==> src/rtl/adder_pkg.sv <==
// adder_pkg: shared types and width constants for the dual-adder result
// accumulator.
//   state_t     : batch FSM state (ACCUM collecting results, HOLD presenting one)
//   N_DEF/M_DEF : default lane sum widths, excluding the carry-out bit
//   K_DEF       : default log2 of the number of results per batch
//   acc_w()     : accumulator width for a lane: sum width + carry bit + K
package adder_pkg;

    typedef enum logic {
        ACCUM = 1'b0,
        HOLD  = 1'b1
    } state_t;

    localparam int N_DEF = 16;
    localparam int M_DEF = 8;
    localparam int K_DEF = 2;

    // Adding 2^k values of (base+1) bits needs k extra bits to never wrap.
    function automatic int acc_w(input int base, input int k);
        return base + 1 + k;
    endfunction

endpackage

==> src/rtl/accum_lane.sv <==
// accum_lane: one widened accumulator for a single adder lane.
//   clk    : rising-edge clock
//   rst    : asynchronous active-high reset, zeroes the accumulator
//   add_en : add the zero-extended din this cycle
//   clr    : zero the accumulator this cycle (wins over add_en)
//   din    : W-bit unsigned lane result
//   acc    : W+K-bit running sum
module accum_lane
    import adder_pkg::*;
#(
    parameter int W = N_DEF + 1,
    parameter int K = K_DEF
) (
    input  logic             clk,
    input  logic             rst,
    input  logic             add_en,
    input  logic             clr,
    input  logic [W-1:0]     din,
    output logic [W+K-1:0]   acc
);

    // Running sum register; clear beats add so an aborted or consumed
    // batch never leaks into the next one.
    always_ff @(posedge clk or posedge rst) begin
        if (rst) begin
            acc <= '0;
        end else if (clr) begin
            acc <= '0;
        end else if (add_en) begin
            acc <= acc + {{K{1'b0}}, din};
        end else begin
            acc <= acc;
        end
    end

endmodule

==> src/rtl/adder_result_accum.sv <==
// adder_result_accum: collects 2^K {S, T, overflow} results from the dual
// adder into widened per-lane sums and hands each finished batch downstream.
//   clk, rst             : clock, asynchronous active-high reset
//   in_valid / in_ready  : upstream result handshake
//   S, T, ovf_in         : lane-1 sum (N+1), lane-2 sum (M+1), combined overflow
//   clear                : synchronous batch abort, highest priority
//   acc_s, acc_t         : lane accumulators (N+1+K, M+1+K bits)
//   ovf_sticky           : OR of ovf_in over accepted results of the batch
//   batch_cnt            : results accepted so far in the batch (mod 2^K)
//   out_valid / out_ready: downstream batch handshake
module adder_result_accum
    import adder_pkg::*;
#(
    parameter int N = N_DEF,
    parameter int M = M_DEF,
    parameter int K = K_DEF
) (
    input  logic                      clk,
    input  logic                      rst,
    input  logic                      in_valid,
    output logic                      in_ready,
    input  logic [N:0]                S,
    input  logic [M:0]                T,
    input  logic                      ovf_in,
    input  logic                      clear,
    output logic [acc_w(N, K)-1:0]    acc_s,
    output logic [acc_w(M, K)-1:0]    acc_t,
    output logic                      ovf_sticky,
    output logic [K-1:0]              batch_cnt,
    output logic                      out_valid,
    input  logic                      out_ready
);

    localparam logic [K-1:0] LAST_CNT = {K{1'b1}};

    state_t state;
    logic   accept;
    logic   consume;
    logic   lane_clr;

    // in_ready must drop in the same cycle clear is raised, so it cannot be
    // a pure register; it is the registered state gated by clear.
    assign in_ready = (state == ACCUM) && !clear;
    assign accept   = in_valid && in_ready;
    assign consume  = (state == HOLD) && out_ready;
    assign lane_clr = clear || consume;

    accum_lane #(.W(N + 1), .K(K)) u_lane_s (
        .clk    (clk),
        .rst    (rst),
        .add_en (accept),
        .clr    (lane_clr),
        .din    (S),
        .acc    (acc_s)
    );

    accum_lane #(.W(M + 1), .K(K)) u_lane_t (
        .clk    (clk),
        .rst    (rst),
        .add_en (accept),
        .clr    (lane_clr),
        .din    (T),
        .acc    (acc_t)
    );

    // Batch FSM with counter, sticky overflow and registered out_valid.
    always_ff @(posedge clk or posedge rst) begin
        if (rst) begin
            state      <= ACCUM;
            batch_cnt  <= '0;
            ovf_sticky <= 1'b0;
            out_valid  <= 1'b0;
        end else if (clear) begin
            state      <= ACCUM;
            batch_cnt  <= '0;
            ovf_sticky <= 1'b0;
            out_valid  <= 1'b0;
        end else begin
            case (state)
                ACCUM: begin
                    if (accept) begin
                        // Counter wraps to 0 on the final accept, so HOLD shows 0.
                        batch_cnt  <= batch_cnt + K'(1);
                        ovf_sticky <= ovf_sticky | ovf_in;
                        if (batch_cnt == LAST_CNT) begin
                            state     <= HOLD;
                            out_valid <= 1'b1;
                        end else begin
                            state     <= ACCUM;
                            out_valid <= 1'b0;
                        end
                    end else begin
                        state      <= ACCUM;
                        batch_cnt  <= batch_cnt;
                        ovf_sticky <= ovf_sticky;
                        out_valid  <= 1'b0;
                    end
                end
                HOLD: begin
                    if (out_ready) begin
                        state      <= ACCUM;
                        ovf_sticky <= 1'b0;
                        out_valid  <= 1'b0;
                    end else begin
                        state      <= HOLD;
                        ovf_sticky <= ovf_sticky;
                        out_valid  <= 1'b1;
                    end
                    batch_cnt <= batch_cnt;
                end
                default: begin
                    state      <= ACCUM;
                    batch_cnt  <= '0;
                    ovf_sticky <= 1'b0;
                    out_valid  <= 1'b0;
                end
            endcase
        end
    end

endmodule

==> config.mk <==
export PLATFORM = ihp-sg13g2
export DESIGN_NAME = adder_result_accum
export DESIGN_NICKNAME = d
export VERILOG_FILES = /design/src/rtl/adder_pkg.sv /design/src/rtl/accum_lane.sv /design/src/rtl/adder_result_accum.sv
export SDC_FILE = /design/constraint.sdc
export NUM_CORES = 1
export LEC_CHECK = 0
export ABC_AREA = 1
export BUFFER_PORTS_ARGS = -buffer_cell sg13g2_buf_4
export CELL_PAD_IN_SITES_DETAIL_PLACEMENT = 1
export CELL_PAD_IN_SITES_GLOBAL_PLACEMENT = 1
export CORE_MARGIN = 30
export CORE_UTILIZATION = 40
export CTS_CLUSTER_SIZE = 4
export DETAILED_ROUTE_END_ITERATION = 12
export PLACE_DENSITY_LB_ADDON = 0.1
export SYNTH_ARGS = -nofsm -noshare
export SYNTH_HDL_FRONTEND = slang
export SYNTH_SLANG_ARGS = --single-unit
==> constraint.sdc <==
create_clock -name clk -period 2 [get_ports clk]
set_clock_uncertainty 0.15 [all_clocks]
set_input_delay 0.1 -clock clk [delete_from_list [all_inputs] [get_ports clk]]
set_output_delay 0.1 -clock clk [all_outputs]
set_load 0.1 [all_outputs]
==> metrics.md, run 1 <==
| Metric | Value |
|---|---|
| Status | finished clean |
| Max clock buf depth | 2 |
| Router iterations before antenna repair | 4 |
| Setup WS post-layout | 0.0769 ns |
| Top post-synthesis cells by area | dfrbpq_1 41%, nand2_1 12%, o21ai_1 7.7% |
| Post-synthesis sequential area ratio | 0.406 |
| Multi-input logic area | 0.00222 mm^2 |
| Metal3 wire len | 4420 um |
| Post-Route WL | 11100 um |
| GR Util All Layers | 0.0572 |
| H-Tree Depth | 3 |
| PwrDens | 473 mW/mm^2 |
| Most frequent cells in the layout | 75 x buf_4, 61 x nand2_1, 50 x inv_1 |
| Peak Freq | 520 MHz |
| Ports | 67 |
| Compound-gate portion of the synthesized area | 0.162 |
| Initial antenna violation count | 0 |
| IO buf count | 66 |
| Hold path depth | 4 |
| Antenna diode count | 0 |
| Layout cell share with drive strength beyond 1 | 0.262 |
| Clock-pin transition on the worst setup and hold timing paths | 0.04 ns |
| Setup repair after global routing missed its margin | yes |
| HPWL after DPL | 8720 um |
| Worst R2R Path Depth | 20 |
| Root Buffer | buf_4 |
| Pre-CTS setup slack | 0.0231 ns |
| Reg area | 0.00167 mm^2 |
| DRC | 0 |
| CP max stage cell | dfrbpq_2 |
| Setup TNS | 0 ns |
| Final min period | 1.92 ns |
| Worst slew margin | 0.899 |
| CTS tree | done |
| Starting Density | 0.414 |
| Critical hold path startpoint | T[0] |
| Final #Nets | 478 |
| Max-fanout violation count | 0 |
| Vias in the first global route | 2488 |
| Avg Synthesized Cell Area | 12.7 um^2 |
| Post-synthesis mux area share | 0 |
| Leakage | 251 nW |
| Die height | 161 um |
| Yosys reg bits | 34 |
| Min-delay worst type | primary input to flip-flop |
| Metal4 routed WL | 131 um |
| Top FF cell, synth | dfrbpq_1 |
| Tap cells | 0 |
| Pin count of the biggest net entering global routing | 9 |
| First-pass GRT wire length | 16500 um |
| Worst path cell trace | nor2_1 > o21ai_1 > nand2_2 > nand2_2 > nand2_2 > nand2_2 > nand2_2 > nand2_2 > nand2_2 > nand2b_2 > nand3b_1 > nand2b_2 > nand2_2 > o21ai_1 > nand2_1 > nand2_2 > nand2_2 > nand3_1 > nand2_2 > o21ai_1 |
| Pins Over Slew Limit | 0 |
| Crit path launch | u_lane_s.acc[1] |
| Finish-stage setup viols | 0 |
| Reg-to-Reg Start | u_lane_s.acc[1] |
| Antenna Nets Post-Route | 0 |
| Worst path arrival time | 1.88 ns |
| Fill count | 742 |
| Buf+Inv Stages, Crit Path | 0 |
| Crit path max fanout | 4 |
| Critical path class | flip-flop to flip-flop |
| Design area | 0.00569 mm^2 |
| Simple-gate share of the synthesized area | 0.327 |
| Wire length on Metal2 | 6510 um |
| Synth warnings | 1 |
| Peak VDD IR | 0.00447 V |
| Die Span X | 161 um |
| Commonest non-fill, non-tap cell in the layout | buf_4 |
| Worst Tran Pin Value | 0.254 ns |
| Row count | 26 |
| Final worst path period share | 0.962 |
| DR iter-0 viols | 123 |
| Routability cong. | 0.504 |
| CP endpoint kind | flip-flop |
| CP most frequent cell | nand2_2 |
| Cts bufs inserted | 9 |
| Die ar. | 0.0260 mm^2 |
| Yosys top cell area share | 0.406 |
| R2r endpoint | u_lane_s.acc[15] |
| DR vias | 2423 |
| Worst path top cell family by delay | simple AND/OR/NAND/NOR gates |
| Wire length per cell | 24.6 um |
| Startpoint class of the critical path | flip-flop |
| Synth cell types | 23 |
| Synth-to-Final Area Change | 38.6% |
| Total gr overflow | 0 |
| Sink Count | 34 |
| Vias/cell | 5.38 |
| Crit path largest cell delay | 0.21 ns |
| CP required | 1.96 ns |
| Max-Cap Viols | 0 |
| Post-DP Area | 0.00513 mm^2 |
| Cell Area, Synth | 0.00411 mm^2 |
| Total core area | 0.00991 mm^2 |
| Hold Vio Cnt, Final | 0 |
| R2r setup slk | 0.08 ns |
| XOR/XNOR share of the synthesized area | 0.0389 |
| Area leader, netlist | dfrbpq_1 |
| Hold EP | u_lane_t.acc[0] |
| Combinational family with the most area after synthesis | simple AND/OR/NAND/NOR gates |
| Syn Nets | 356 |
| Pwr Total | 2.69 mW |
| Worst-Skew Late Latency | 0.23 ns |
| Finished Core Util | 0.574 |
| Gate Count Post-Synth | 324 |
worst register-to-register path, stage delays in order, from the launching register on:
cell,delay (ns)
dfrbpq_2,0.21
nor2_1,0.06
o21ai_1,0.15
nand2_2,0.08
nand2_2,0.05
nand2_2,0.06
nand2_2,0.05
nand2_2,0.07
nand2_2,0.05
nand2_2,0.06
nand2b_2,0.04
nand3b_1,0.12
nand2b_2,0.06
nand2_2,0.06
o21ai_1,0.16
nand2_1,0.10
nand2_2,0.06
nand2_2,0.06
nand3_1,0.05
nand2_2,0.05
o21ai_1,0.08
cell families (layout without fill, tap and decap cells):
group           count (synthesis)  after routing
xor+xnor                       11             11
flops                          34             34
simple gates                  161            161
compound gates                 70             70
buf+inv                        48            174
registers in the layout (all words and copies together), names as in the netlist:
register / flops
state: 1
u_lane_t.acc: 11
ovf_sticky: 1
u_lane_s.acc: 19
batch_cnt: 2
worst max path at each step:
| stage | end | slack [ns] | cells past startpoint |
|---|---|---|---|
| after floorplan | u_lane_t.acc[10] | 0.02 | 15 |
| after global placement | u_lane_s.acc[15] | 0.1 | 20 |
| after detailed placement | u_lane_s.acc[15] | 0.02 | 20 |
| after CTS | u_lane_s.acc[15] | 0.01 | 20 |
| after global routing | u_lane_s.acc[15] | -0.12 | 20 |
| final | u_lane_s.acc[15] | 0.08 | 20 |
through the flow:
| step | instances | hold WS [ns] |
|---|---|---|
| after floorplan | 324 | 0.00872 |
| after global placement | 398 | 0.105 |
| after detailed placement | 398 | 0.116 |
| after CTS | 422 | 0.00281 |
| after global routing | 450 | 0.0247 |
| final | 450 | 0.0334 |
power by group:
group          internal (mW)  switching [mW]
registers               1.09          0.0773
logic                  0.374           0.801
clock network          0.174           0.178
total                   1.64            1.06
synth_stat cells (2+ instances only):
master / number
a21o_1: 5
a21oi_1: 28
a21oi_2: 2
buf_1: 3
dfrbpq_1: 34
inv_1: 44
nand2_1: 67
nand2_2: 19
nand2b_1: 12
nand2b_2: 2
nand3_1: 14
nand3b_1: 3
nor2_1: 33
nor2b_1: 5
nor3_1: 2
o21ai_1: 35
xnor2_1: 4
xor2_1: 7
per-layer routing:
metal | part of all wire | global-route usage
Metal2 | 0.59 | 0.154
Metal3 | 0.40 | 0.0825
Metal4 | 0.012 | 0
Metal5 | 0 | 0
cell type report:
type,count,share of cell area
Clock buffer,9,0.0230
Clock inverter,6,0.00574
Inverter,44,0.0421
Timing Repair Buffer,115,0.244
Multi-Input combinational cell,242,0.391
Sequential cell,34,0.294
timing repair:
action,CTS,global route
pin swaps,1,12
endpoints found under the hold margin,9,0
setup buffers,1,28
gates resized for setup,0,12
hold buffers,8,0
endpoints found under the setup margin,2,10
No activity file was read; power rests on OpenSTA's default activity.
==> run 2, diff against run 1 <==
BUFFER_PORTS_ARGS = -buffer_cell sg13g2_buf_1   (was -buffer_cell sg13g2_buf_4)
PLACE_DENSITY = 0.87   (was default)
PLACE_DENSITY_LB_ADDON = default   (was 0.1)
==> metrics.md, run 2 (synthesized netlist as in run 1, its figures left out) <==
| Metric | Value |
|---|---|
| Top reg by flops | u_lane_s.acc |
| Net Sw Frac | 0.413 |
| Hold Vio Cnt, Final | 0 |
| Leakage | 264 nW |
| Commonest non-fill, non-tap cell in the layout | buf_1 |
| Worst R2R Path Depth | 20 |
| Vias/cell | 5.63 |
| Pre-CTS setup slack | 0.0498 ns |
| Setup TNS | 0 ns |
| Final #Nets | 476 |
| P_int | 1.53 mW |
| Antenna diode count | 0 |
| Die height | 161 um |
| H-Tree Depth | 3 |
| Pins Over Slew Limit | 0 |
| Die Span X | 161 um |
| Startpoint class of the critical path | primary input |
| Die ar. | 0.0260 mm^2 |
| CP required | 1.95 ns |
| Hold path depth | 4 |
| Peak Freq | 506 MHz |
| Sink Count | 34 |
| DRC | 0 |
| Status | finished clean |
| DR vias | 2528 |
| Final min period | 1.97 ns |
| Cts bufs inserted | 9 |
| IO buf count | 66 |
| Worst path arrival time | 1.93 ns |
| CTS tree | done |
| HPWL after DPL | 8810 um |
| DR iter-0 viols | 159 |
| Post-Route WL | 11800 um |
| Share of power burned in combinational logic | 0.412 |
| Top flop regs | u_lane_s.acc (19), u_lane_t.acc (11), batch_cnt (2) |
| Antenna Nets Post-Route | 0 |
| R2r endpoint | u_lane_s.acc[15] |
| Total core area | 0.00991 mm^2 |
| Max-Cap Viols | 0 |
| Total gr overflow | 0 |
| Synth-to-Final Area Change | 26.2% |
| First-pass GRT wire length | 17100 um |
| Root Buffer | buf_4 |
| GR Util All Layers | 0.0586 |
| Clock network power share | 0.143 |
| CP endpoint kind | flip-flop |
| Number of flip-flops under the largest register name | 19 |
| Critical hold path startpoint | T[8] |
| Fin cells | 449 |
| Design area | 0.00518 mm^2 |
| Min-delay worst type | primary input to flip-flop |
| Vias in the first global route | 2557 |
| Clock-pin transition on the worst setup and hold timing paths | 0.04 ns |
| Hold EP | u_lane_t.acc[8] |
| Flop pwr share | 0.444 |
| Worst Tran Pin Value | 0.456 ns |
| Ports | 67 |
| Most frequent cells in the layout | 106 x buf_1, 60 x nand2_1, 50 x inv_1 |
| Reg-to-Reg Start | u_lane_s.acc[0] |
| Inst Count DP | 401 |
| Finish-stage setup viols | 0 |
| Wire length per cell | 26.3 um |
| Tap cells | 0 |
| PwrDens | 502 mW/mm^2 |
| Post-DP Area | 0.00469 mm^2 |
| Worst-Skew Late Latency | 0.23 ns |
| Setup WS post-layout | 0.0256 ns |
| Setup repair after global routing missed its margin | yes |
| Starting Density | 0.414 |
| Max clock buf depth | 2 |
| R2r setup slk | 0.04 ns |
| Critical path class | primary input to flip-flop |
| Final worst path period share | 0.987 |
| Router iterations before antenna repair | 4 |
| Max-fanout violation count | 0 |
| P_sw | 1.07 mW |
| Layout cell share with drive strength beyond 1 | 0.114 |
| Initial antenna violation count | 0 |
| Pin count of the biggest net entering global routing | 9 |
| Crit path max fanout | 3 |
| Routability cong. | 0.504 |
| Peak VDD IR | 0.00519 V |
| Row count | 26 |
| Worst slew margin | 0.818 |
-- run 2: changes by cell type in the layout (fill, tap and decap cells not counted), moves of 2 or more --
cell,before,now
a21oi_1,24,27
a21oi_2,6,3
buf_1,40,106
buf_4,75,11
dlygate4sd3_1,8,6
-- run 2: metrics by stage --
step | power, mW | utilization | hold slack (ns)
4_1_cts | 2.55 | 0.500 | 0.0167
3_3_place_gp | 2.14 | 0.473 | 0.116
5_1_grt | 2.72 | 0.523 | 0.0710
2_1_floorplan | 1.96 | - | 0.00872
3_5_place_dp | 2.17 | 0.473 | 0.117
6_report | 2.60 | 0.523 | 0.0204
-- run 2: worst max path at each step --
stage	startpoint	to	cells past startpoint
2_1_floorplan	u_lane_t.acc[2]	u_lane_t.acc[10]	15
3_3_place_gp	u_lane_s.acc[0]	u_lane_s.acc[15]	20
3_5_place_dp	u_lane_s.acc[0]	u_lane_s.acc[17]	23
4_1_cts	T[0]	u_lane_t.acc[9]	17
5_1_grt	u_lane_s.acc[0]	u_lane_s.acc[15]	20
6_report	T[0]	u_lane_t.acc[9]	18
-- run 2: what timing repair did --
action | CTS | global route
setup endpoints to repair | 0 | 9
resized for setup | 0 | 10
hold buffers | 6 | 0
setup buffers | 0 | 26
endpoints found under the hold margin | 6 | 0
-- run 2: layout make-up --
| class | instances | area [um^2] |
|---|---|---|
| Clock buffer | 10 | 138 |
| Clock inverter | 6 | 32.7 |
| Fill cell | 787 | 4720 |
| Inverter | 44 | 240 |
| Multi-Input combinational cell | 242 | 2210 |
| Sequential cell | 34 | 1670 |
| Timing Repair Buffer | 113 | 889 |
-- run 2: power groups by stage --
stage / clock network [mW] / logic, mW / registers (mW)
6_report: 0.373 / 1.07 / 1.16
5_1_grt: 0.406 / 1.15 / 1.17
4_1_cts: 0.375 / 1.02 / 1.16
3_5_place_dp: 0 / 1.01 / 1.17
3_3_place_gp: 0 / 0.981 / 1.16
2_1_floorplan: 0 / 0.384 / 1.58
-- run 2: worst max-delay path, cell delays in order --
cell and delay [ns]:
dlygate4sd3_1 0.37, buf_1 0.09, nand2_2 0.06, nor2_2 0.04, a21oi_2 0.08, nor2_2 0.05
a21oi_2 0.08, a21oi_2 0.09, o21ai_1 0.14, nand2b_1 0.12, nand2_2 0.07, o21ai_1 0.15
nand2_1 0.10, nand3_1 0.08, nand2_2 0.09, buf_1 0.09, a21oi_1 0.08, nor3_1 0.06
-- run 2: per-layer routing --
layer / GRT usage / wire [um]
Metal3: 0.0876 / 4790
Metal2: 0.154 / 6800
Metal5: 0 / 0
Metal4: 0 / 216
